$ cat src/rtl/fetch_sequencer.sv
// Fetch sequencer: IDLE/RUN/DONE control of the program counter and retire count.
// Ports: Clk, Reset(sync, low), Start, Instr, BranchEn, Offset, Hold -> ProgCtr, Running, Ack, InstCount.
module fetch_sequencer #(
  parameter int PC_W  = 10,
  parameter int CNT_W = 16
) (
  input  logic             Clk,
  input  logic             Reset,
  input  logic             Start,
  input  logic [8:0]       Instr,
  input  logic             BranchEn,
  input  logic [7:0]       Offset,
  input  logic             Hold,
  output logic [PC_W-1:0]  ProgCtr,
  output logic             Running,
  output logic             Ack,
  output logic [CNT_W-1:0] InstCount
);

  typedef enum logic [1:0] {
    IDLE = 2'd0,
    RUN  = 2'd1,
    DONE = 2'd2
  } state_t;

  state_t state;

  logic             is_ack;
  logic [PC_W-1:0]  pc_inc;
  logic [PC_W-1:0]  pc_br;
  logic [CNT_W-1:0] cnt_nxt;
  logic             unused_operands;

  assign is_ack = (Instr[8:5] == 4'b1111);

  // Offset is sign-extended to PC width; sums wrap modulo 2^PC_W.
  assign pc_inc = ProgCtr + PC_W'(1);
  assign pc_br  = pc_inc + PC_W'(signed'(Offset));

  // Retire counter sticks at all-ones.
  assign cnt_nxt = (&InstCount) ? InstCount
                                : InstCount + CNT_W'(1);

  assign unused_operands = ^Instr[4:0];

  always_ff @(posedge Clk) begin
    if (!Reset) begin
      state     <= IDLE;
      ProgCtr   <= '0;
      InstCount <= '0;
      Running   <= 1'b0;
      Ack       <= 1'b0;
    end else begin
      unique case (state)
        IDLE: begin
          if (Start) begin
            state   <= RUN;
            Running <= 1'b1;
          end
        end
        RUN: begin
          if (!Hold) begin
            InstCount <= cnt_nxt;
            if (is_ack) begin
              state   <= DONE;
              Running <= 1'b0;
              Ack     <= 1'b1;
            end else if (BranchEn) begin
              ProgCtr <= pc_br;
            end else begin
              ProgCtr <= pc_inc;
            end
          end
        end
        DONE: begin
          // Start must fall before another run can begin.
          if (!Start) begin
            state     <= IDLE;
            Ack       <= 1'b0;
            ProgCtr   <= '0;
            InstCount <= '0;
          end
        end
        default: begin
          state     <= IDLE;
          ProgCtr   <= '0;
          InstCount <= '0;
          Running   <= 1'b0;
          Ack       <= 1'b0;
        end
      endcase
    end
  end

endmodule

$ cat config.mk
export PLATFORM = asap7
export DESIGN_NAME = fetch_sequencer
export DESIGN_NICKNAME = d
export VERILOG_FILES = /design/src/rtl/fetch_sequencer.sv
export SDC_FILE = /design/constraint.sdc
export NUM_CORES = 1
export LEC_CHECK = 0
export ABC_AREA = 1
export BUFFER_PORTS_ARGS = -buffer_cell BUFx2_ASAP7_75t_R
export CORE_MARGIN = 1.5
export CORE_UTILIZATION = 50
export CORNER = TC
export CTS_BUF_LIST = BUFx8_ASAP7_75t_R BUFx16f_ASAP7_75t_R
export CTS_CLUSTER_SIZE = 30
export DETAILED_ROUTE_END_ITERATION = 8
export PLACE_DENSITY = 0.81
export RECOVER_POWER = 25
export SYNTH_ARGS = -nofsm -noshare
export SYNTH_HDL_FRONTEND = slang
export SYNTH_SLANG_ARGS = --single-unit
$ cat constraint.sdc
# times in ps, capacitances in fF
create_clock -name Clk -period 800 [get_ports Clk]
set_input_delay 0 -clock Clk [delete_from_list [all_inputs] [get_ports Clk]]
set_output_delay 0 -clock Clk [all_outputs]
set_load 5 [all_outputs]
==> metrics.yaml, run 1 <==
cp_top_family: "simple AND/OR/NAND/NOR gates"
routedWlPerCell_um: 1.558
die_h_um: 11.67
clock-root-buffer: "BUFx8"
fin_skew_ps: 2.093
netSwitchingFraction_pct: 34.06
core_area_um2: 72.32
ys_ff_latch: 30
leakagePower_nw: 36.74
outcome: "complete, no violations"
drcViolationCount: 0
drt_iter0_drc: 47
slowest_delay_ps: 89
multiInputGateArea_um2: 25.40
end_kind: "flip-flop"
routed_wl_um: 676
slew_headroom_pct: 40.79
power.share.clock_pct: 29.4
dpl.hpwl_um: 554.4
setup_violations: 0
grt_overflow: 0
ys_seq_area_share_pct: 23.28
synth_nets: 351
final.setup.tns_ps: 0
crit_top_cell: "NOR2x2"
cts_resized: 0
die_area_um2: 136.1
placed_area_um2: 41.79
power_frac_comb_pct: 32.4
cts_tree: "built"
cts_htree_levels: 2
die_w_um: 11.67
syn2layout_area_growth_pct: 14.09
clock_path_buffers: 2
fillers: 409
cts_sinks: 30
insertion_delay_ps: 47
final_cell_area_um2: 42.87
start_util_pct: 51.96
antennaDiodeCount: 0
hp-class: "in -> reg"
dr_total_vias: 2684
nets: 395
grt_max_degree: 23
finalMaxSlewViolations: 0
cp.arrival_ps: 480
avgViaCountPerCell: 6.184
seq_area_um2: 8.748
power.density_mw_per_mm2: 3124
drive_above_1_share_pct: 32.80
hold_viol: 0
numCtsBuffers: 5
grt_pass1_wl_mm: 1.150
clock.fmax_mhz: 2283
synth_warnings: 1
synth.avg_cell_area_um2: 0.1149
cp.required_ps: 842
cp-start-kind: "flip-flop"
postSynthCellCount: 327
period_share_pct: 54.76
critical_path_buf_inv_count: 0
drv_cap: 0
power_frac_seq_pct: 38.2
rsz0062_at_grt: "false"
slowest_stage: "OAI21x1"
first_pass_iters: 4
intPower_mw: 0.08826
period_minus_slack_ps: 438.1
critPathMaxFanout: 22
vdd_drop_max_uv: 1147
cp_cell_sequence: "NOR2x2 > AND3x2 > NAND2x2 > NOR2x2 > NAND3x2 > NOR2x2 > AND3x1 > NAND2x2 > OAI21x1 > AND2x2 > NOR2x2"
rows: 31
tightest_slew_ps: 189.5
gp_congestion: 0.5320
portBuffers: 44
clkSlewWorstSetupHoldPaths_ps: 14
yosysUniqueCellTypes: 29
switching_power_mw: 0.04560
ios: 50
syn-cell-area_um2: 37.57
grt_use_total_pct: 6.306
ant_nets: 0
crit_type: "reg -> reg"
grt_pass1_vias: 2574
-- synthesized netlist by cell type --
| cell type | n | area (µm²) |
|---|---|---|
| NAND3x1 | 7 | 1.123 |
| AO21x1 | 20 | 1.750 |
| OAI21x1 | 33 | 3.849 |
| BUFx6f | 3 | 0.4374 |
| MAJx2 | 2 | 0.2624 |
| AND3x1 | 13 | 1.137 |
| XOR2x1 | 1 | 0.1750 |
| AND2x2 | 23 | 2.012 |
| NOR2x2 | 13 | 1.895 |
| OR4x1 | 1 | 0.1021 |
| XOR2x2 | 11 | 1.764 |
| OA21x2 | 7 | 0.7144 |
| OA211x2 | 3 | 0.3499 |
| DFFHQNx1 | 30 | 8.748 |
| AND4x1 | 2 | 0.2041 |
| NAND2x2 | 2 | 0.2916 |
| NOR3x1 | 4 | 0.6415 |
| INVx1 | 52 | 2.274 |
| XNOR2x2 | 1 | 0.1604 |
| BUFx2 | 5 | 0.3645 |
| OR3x1 | 1 | 0.08748 |
| AOI21x1 | 22 | 2.566 |
| INVx2 | 6 | 0.3499 |
| AND3x2 | 1 | 0.1021 |
| AND2x4 | 3 | 0.4374 |
| FAx1 | 2 | 0.4082 |
| NOR2x1 | 24 | 2.100 |
| NAND3x2 | 1 | 0.2916 |
| NAND2x1 | 34 | 2.974 |
-- area by class of cell --
cell class	count	area share (%)
repair buffers	45	7.653
clock buffers	5	2.041
well taps	62	4.218
multi-input cells	231	59.25
flip-flops and latches	30	20.41
inverters	58	5.986
clock inverters	3	0.4422
-- cells in the final DEF, fill, tap and decap left out, types with 2 or more instances in the layout --
cell type and instances:
INVx2 4, NAND2x1 34, BUFx2 45, DFFHQNx1 30
NOR2x2 13, NOR2x1 24, FAx1 2, AND2x2 23
INVx1 56, AND4x1 2, AO21x1 20, AND3x1 13
NOR3x1 4, OAI21x1 33, XOR2x2 11, BUFx8 5
AND2x4 3, NAND3x1 7, NAND2x2 2, AOI21x1 22
MAJx2 2, OA211x2 3, OA21x2 7
-- worst reg2reg max path, stage delays in order, from the launching register on --
cell,delay (ps)
DFFHQNx1,71
NOR2x2,21
AND3x2,37
NAND2x2,15
NOR2x2,20
NAND3x2,18
NOR2x2,20
AND3x1,58
NAND2x2,19
OAI21x1,89
AND2x2,53
NOR2x2,12
-- flip-flops by register name (all words and copies together), names as in the netlist --
register   count
Running        1
Ack            1
ProgCtr       10
InstCount     16
state          2
-- per-stage QoR --
step           utilization (%)  worst slack, ps  power, mW  hold slack (ps)  instances
2_1_floorplan                -            451.0    0.08980            14.42        327
3_3_place_gp             57.78            368.3    0.09550            37.41        425
3_5_place_dp             57.78            362.6    0.09603            39.40        425
4_1_cts                  59.35            361.5     0.1349            5.430        434
5_1_grt                  59.27            342.6     0.1382            7.951        434
6_report                 59.27            361.9     0.1339            7.065        434
-- what timing repair did --
| item | in CTS | in global routing |
|---|---|---|
| endpoints found under the hold margin | 2 | 0 |
| setup buffers | 0 | 0 |
| endpoints found under the setup margin | 0 | 0 |
| hold buffers | 1 | 0 |
-- path summary, 6_finish.rpt --
| check | from | endpoint | slack (ps) | cells past startpoint |
|---|---|---|---|---|
| setup reg to reg | InstCount[0] | InstCount[5] | 362 | 11 |
| setup / recovery | InstCount[0] | InstCount[5] | 362 | 11 |
| hold / removal | Start | Running | 7 | 4 |
| hold reg to reg | Running | Running | 64 | 3 |
-- cell families (layout without fill, tap and decap cells) --
family / Yosys count / count (layout) / synth area share (%)
and+or+nand+nor: 129 / 129 / 35.66
AOI/OAI and AO/OA: 85 / 85 / 24.56
buffers and inverters: 66 / 111 / 9.119
DFF: 30 / 30 / 23.28
xor gates and xnor gates: 13 / 13 / 5.588
adders and majority gates: 4 / 4 / 1.785
-- metal layers --
metal	wire length (µm)	up-vias	track usage, %	share of wire [%]
M7	0	-	0	0
M6	0	0	0	0
M5	26	0	1.941	3.8
M4	53	31	1.822	7.8
M3	330	127	12.88	49
M2	265	1407	13.81	39
M1	-	1119	-	-
-- power by group through the flow --
| stage | combinational, mW | sequential, mW | clock [mW] |
|---|---|---|---|
| floorplan | 0.0375 | 0.0523 | 0 |
| global route | 0.0455 | 0.0513 | 0.0413 |
| global placement | 0.0430 | 0.0525 | 0 |
| CTS | 0.0437 | 0.0513 | 0.0399 |
| finish | 0.0434 | 0.0512 | 0.0393 |
| detailed placement | 0.0434 | 0.0526 | 0 |
Power figures use the tool's default switching activity.
==> run 2, diff against run 1 <==
Settings changed: ABC_AREA 1 to 0, PLACE_DENSITY 0.81 to 0.85.
Clock period 800 ps to 380 ps, I/O delays scaled along.
==> run 2 against run 1 <==
Effect of this change:
- the run now ends with setup timing unresolved
- core utilization up 8.0 points
- via count is 7.1% lower
- combinational power shrank 8.3%
- maximum frequency up 14%
- largest power group unchanged
- final area down 7.7%
- largest cell class unchanged
- synthesized area shrank 19%
- critical path depth did not move
==> metrics.yaml, run 2 <==
synth_largest_area_cell: "DFFHQNx1"
ys_seq_area_share_pct: 28.68
postSynthCellCount: 254
max_flop_register: "InstCount"
first_pass_iters: 3
dpl.hpwl_um: 491.7
end_kind: "flip-flop"
yosysUniqueCellTypes: 38
synth_common_cells: "INVx1 (40), DFFHQNx1 (30), AND2x2 (19)"
ys_ff_latch: 30
drv_cap: 0
avgViaCountPerCell: 6.379
netSwitchingFraction_pct: 24.64
numCtsBuffers: 5
stdcell_count: 391
fin_util_pct: 67.29
portBuffers: 44
ios: 50
cts_sinks: 30
die_w_um: 10.81
async_flop_share_pct: 0
switching_power_mw: 0.05548
start_util_pct: 51.88
leakagePower_nw: 41.42
slowest_stage: "DFFHQNx1"
synth.area.top_cells: "DFFHQNx1 (29%), XNOR2x2 (6.3%), INVx1 (5.7%)"
period_minus_slack_ps: 384.1
die_h_um: 10.81
drive_above_1_share_pct: 48.06
synth_warnings: 1
finalMaxSlewViolations: 0
rows: 28
cp_cell_sequence: "BUFx3 > OR3x2 > NAND2x2 > FAx1 > AO22x1 > OA222x2 > OA21x2 > XOR2x2 > NAND2x1 > XNOR2x2 > OAI22x1"
setup_violations: 2
hp-class: "in -> reg"
final_cell_area_um2: 39.56
dr_total_vias: 2494
reg_top3: "InstCount x16, ProgCtr x10, state x2"
routed_wl_um: 634
gp_congestion: 0.5360
insertion_delay_ps: 47
intPower_mw: 0.1696
cp-start-kind: "flip-flop"
power.total_mw: 0.2252
synth.avg_cell_area_um2: 0.1201
synth_simple_gate_area_share_pct: 31.12
syn-cell-area_um2: 30.50
cp.required_ps: 412
synth_compound_area_share_pct: 21.80
outcome: "complete, but fails checks"
clkSlewWorstSetupHoldPaths_ps: 14
rsz0062_at_grt: "true"
mostFrequentLayoutCells: "BUFx2 (45), INVx1 (41), BUFx3 (32), DFFHQNx1 (30), AND2x2 (19)"
crit_type: "reg -> reg"
core_area_um2: 58.79
cp.arrival_ps: 416
violations: "setup timing"
yosys.cell_count.top_type: "INVx1"
slew_headroom_pct: 76.78
hold_viol: 0
ant_nets: 0
vdd_drop_max_uv: 2024
tightest_slew_ps: 74.30
worst_slack_ps: -4.072
final_common_cell: "BUFx2"
drcViolationCount: 0
clock_path_buffers: 2
cts_htree_levels: 2
largest_reg_flops: 16
synth_nets: 278
critical_path_buf_inv_count: 1
grt_overflow: 0
place_ws_ps: -18.32
drt_iter0_drc: 50
power.share.clock_pct: 39.1
syn2layout_area_growth_pct: 29.69
power_frac_comb_pct: 17.7
grt_pass1_vias: 2342
die_area_um2: 116.9
grt_pass1_wl_mm: 1.020
clock.fmax_mhz: 2604
synth-xor-area-share_pct: 9.465
grt_use_total_pct: 6.779
synthDominantCellAreaShare_pct: 28.68
antennaDiodeCount: 0
period_share_pct: 101.1
grt_max_degree: 22
fin_skew_ps: 2.393
clock-root-buffer: "BUFx8"
synth_comb_area_leader: "simple AND/OR/NAND/NOR gates"
cts_tree: "built"
slowest_delay_ps: 62
cp_top_family: "compound AO/OA/AOI/OAI gates"
power_frac_seq_pct: 43.2
synth_ff_type: "DFFHQNx1"
power.density_mw_per_mm2: 5692
critPathMaxFanout: 5
place_inst: 374
synth_fa_ha_area_share_pct: 1.769
placed_area_um2: 37.37
routedWlPerCell_um: 1.621
nets: 358
[run 2: metal layers]
metal / wire length (µm) / global-route usage [%]
M2: 229 / 14.25
M3: 318 / 13.65
M4: 70 / 3.225
M5: 16 / 1.760
M6: 0 / 0
M7: 0 / 0
[run 2: cells by family (layout without fill, tap and decap cells)]
family	count (synthesis)	in the layout
simple gates	100	101
compound gates	57	57
buf+inv	46	126
flops	30	30
xor+xnor	18	18
fa+ha+maj	3	3
[run 2: metrics by stage]
step | hold slack (ps) | setup TNS (ps)
global route | 1.879 | -41.83
global placement | 46.52 | -19.52
finish | 0.3718 | -7.532
floorplan | 12.28 | -48.27
detailed placement | 46.95 | -48.95
CTS | 0.8405 | -8.355
[run 2: worst paths after layout]
check | from | end | slack, ps | cells past startpoint
hold reg to reg | ProgCtr[6] | ProgCtr[6] | 62 | 1
setup reg to reg | ProgCtr[0] | ProgCtr[7] | -4 | 11
hold / removal | Reset | InstCount[6] | 0.4 | 2
setup / recovery | ProgCtr[0] | ProgCtr[7] | -4 | 11
[run 2: power groups by stage]
stage | Sequential [mW] | Clock (mW) | Combinational [mW]
after floorplan | 0.0999 | 0 | 0.0284
after global placement | 0.0999 | 0 | 0.0381
after detailed placement | 0.100 | 0 | 0.0384
after CTS | 0.0973 | 0.0888 | 0.0391
after global routing | 0.0972 | 0.0927 | 0.0415
final | 0.0973 | 0.0881 | 0.0398
[run 2: layout make-up]
type	instances	area, µm²
clock buffers	6	1.050
clock inverters	2	0.1021
fillers	326	19.23
inverters	40	1.750
multi-input cells	179	20.05
flip-flops and latches	30	8.748
well taps	56	1.633
repair buffers	78	6.226
[run 2: what timing repair did]
item,CTS,global route
setup endpoints to repair,7,12
resized for setup,2,4
hold buffers,1,0
setup buffers,1,6
gates cloned,0,1
endpoints found under the hold margin,1,0
pin swaps,3,14
[run 2: worst reg2reg max path, stage delays in order (launching register included)]
cell and delay, ps:
DFFHQNx1 62, BUFx3 29, OR3x2 43, NAND2x2 20
FAx1 27, AO22x1 38, OA222x2 31, OA21x2 29
XOR2x2 29, NAND2x1 12, XNOR2x2 38, OAI22x1 13
==> run 3, diff against run 2 <==
Settings changed: CORE_ASPECT_RATIO from default to 0.75, TNS_END_PERCENT from default to 10.
==> run 3 against run 2 <==
Effect of this change:
- the flow still finishes with violations (setup timing)
- power about the same
- sequential power about the same
- core utilization decreased by 0.87 points
- sequential share of layout area rose by 0.56 points
- register-to-register slack got worse by 11 ps
- non-clock buffer count decreased by 6
- flip-flop and latch count is the same
- combinational power is essentially flat
- first-iteration DRC count rose by 34%
- die area rose by 0.42%
- highest routed layer unchanged
==> metrics.yaml, run 3 (same netlist as run 2, synthesis figures left out) <==
outcome: "complete, but fails checks"
violations: "setup timing"
insertion_delay_ps: 46
start_util_pct: 52.51
hp-class: "in -> reg"
slowest_delay_ps: 63
drv_cap: 0
clkSlewWorstSetupHoldPaths_ps: 14
slew_headroom_pct: 74.51
routedWlPerCell_um: 1.702
routed_wl_um: 640
portBuffers: 44
first_pass_iters: 2
placed_area_um2: 36.93
cts_sinks: 30
die_area_um2: 117.3
drive_above_1_share_pct: 46.04
gp_congestion: 0.5584
grt_pass1_wl_mm: 1.065
syn2layout_area_growth_pct: 26.48
vdd_drop_max_uv: 2515
clock.fmax_mhz: 2534
m4_length_um: 53
final_common_cell: "BUFx2"
worst_slack_ps: -14.60
ant_nets: 0
core_area_um2: 58.09
mostFrequentLayoutCells: "BUFx2 (45), INVx1 (41), DFFHQNx1 (30), BUFx3 (25), AND2x2 (19)"
grt_overflow: 0
numCtsBuffers: 5
crit_type: "reg -> reg"
finalMaxSlewViolations: 0
clock-root-buffer: "BUFx8"
grt_pass1_vias: 2418
cp.required_ps: 413
period_minus_slack_ps: 394.6
die_h_um: 9.764
cp-start-kind: "flip-flop"
drcViolationCount: 0
power.total_mw: 0.2254
rsz0062_at_grt: "true"
tightest_slew_ps: 81.56
power_frac_comb_pct: 17.8
cp.arrival_ps: 428
clock_path_buffers: 2
antennaDiodeCount: 0
switching_power_mw: 0.05544
grt_max_degree: 22
dpl.hpwl_um: 507.5
rows: 24
period_share_pct: 103.8
grt_use_total_pct: 6.709
netSwitchingFraction_pct: 24.60
final_cell_area_um2: 38.58
largest_reg_flops: 16
ios: 50
setup_violations: 12
highest_layer: "M5"
wl_m3_um: 292
fin_util_pct: 66.42
drt-m2-wl_um: 267
avgViaCountPerCell: 6.689
reg_top3: "InstCount x16, ProgCtr x10, state x2"
die_w_um: 12.02
power.share.clock_pct: 39.0
critPathMaxFanout: 5
end_kind: "flip-flop"
power.density_mw_per_mm2: 5841
drt_iter0_drc: 67
hold_viol: 0
power_frac_seq_pct: 43.2
cp_cell_sequence: "BUFx3 > OR3x1 > BUFx6f > OR3x1 > AND5x1 > OR4x1 > MAJx2 > XOR2x2 > AND5x2 > AOI21x1 > OAI21x1"
dr_total_vias: 2515
leakagePower_nw: 39.95
slowest_stage: "DFFHQNx1"
intPower_mw: 0.1699
max_flop_register: "InstCount"
crit_top_cell: "OR3x1"
fin_skew_ps: 2.142
cts_htree_levels: 2
nets: 351
cts_tree: "built"
-- run 3: routing by layer --
metal	up-vias	track usage [%]
M1	1010	-
M7	-	0
M3	142	12.45
M6	0	0
M4	35	2.341
M5	0	2.013
M2	1328	15.78
-- run 3: final timing paths --
kind | cells past startpoint | slack [ps] | start | to
max | 11 | -15 | ProgCtr[0] | ProgCtr[6]
min | 2 | 3 | Reset | InstCount[12]
max reg2reg | 11 | -15 | ProgCtr[0] | ProgCtr[6]
min reg2reg | 1 | 63 | ProgCtr[8] | ProgCtr[8]
-- run 3: power groups by stage --
stage / combinational [mW] / clock (mW) / sequential [mW]
after CTS: 0.0395 / 0.0883 / 0.0974
final: 0.0401 / 0.0880 / 0.0973
after global routing: 0.0418 / 0.0916 / 0.0973
after detailed placement: 0.0379 / 0 / 0.100
after global placement: 0.0374 / 0 / 0.100
after floorplan: 0.0284 / 0 / 0.0999
-- run 3: layout make-up --
| cell class | instances | area (µm²) |
|---|---|---|
| multi-input cells | 178 | 19.77 |
| fillers | 321 | 19.51 |
| flip-flops and latches | 30 | 8.748 |
| repair buffers | 72 | 5.759 |
| inverters | 40 | 1.750 |
| well taps | 48 | 1.400 |
| clock buffers | 6 | 1.050 |
| clock inverters | 2 | 0.1021 |
-- run 3: stage by stage --
stage          cells  setup TNS [ps]  hold WS [ps]  setup WS (ps)
2_1_floorplan    254          -47.09         12.28         -11.75
3_3_place_gp     363          -47.03         46.24         -13.22
3_5_place_dp     363          -85.87         47.29         -19.24
4_1_cts          375          -28.62         2.103         -10.27
5_1_grt          376          -151.8         3.991         -22.48
6_report         376          -60.46         2.693         -14.60
-- run 3: what timing repair did --
item	in CTS	in global routing
gates resized for setup	1	0
endpoints found under the hold margin	1	0
setup buffers	3	1
setup endpoints to repair	12	15
hold buffers	1	0
pin swaps	10	6
-- run 3: critical path: cells and delay by family, from the launching register on --
kind / cells / cell delay [ps]
and+or+nand+nor: 5 / 172
DFF: 1 / 63
buffers and inverters: 2 / 53
xor gates and xnor gates: 1 / 38
adders and majority gates: 1 / 34
AOI/OAI and AO/OA: 2 / 21
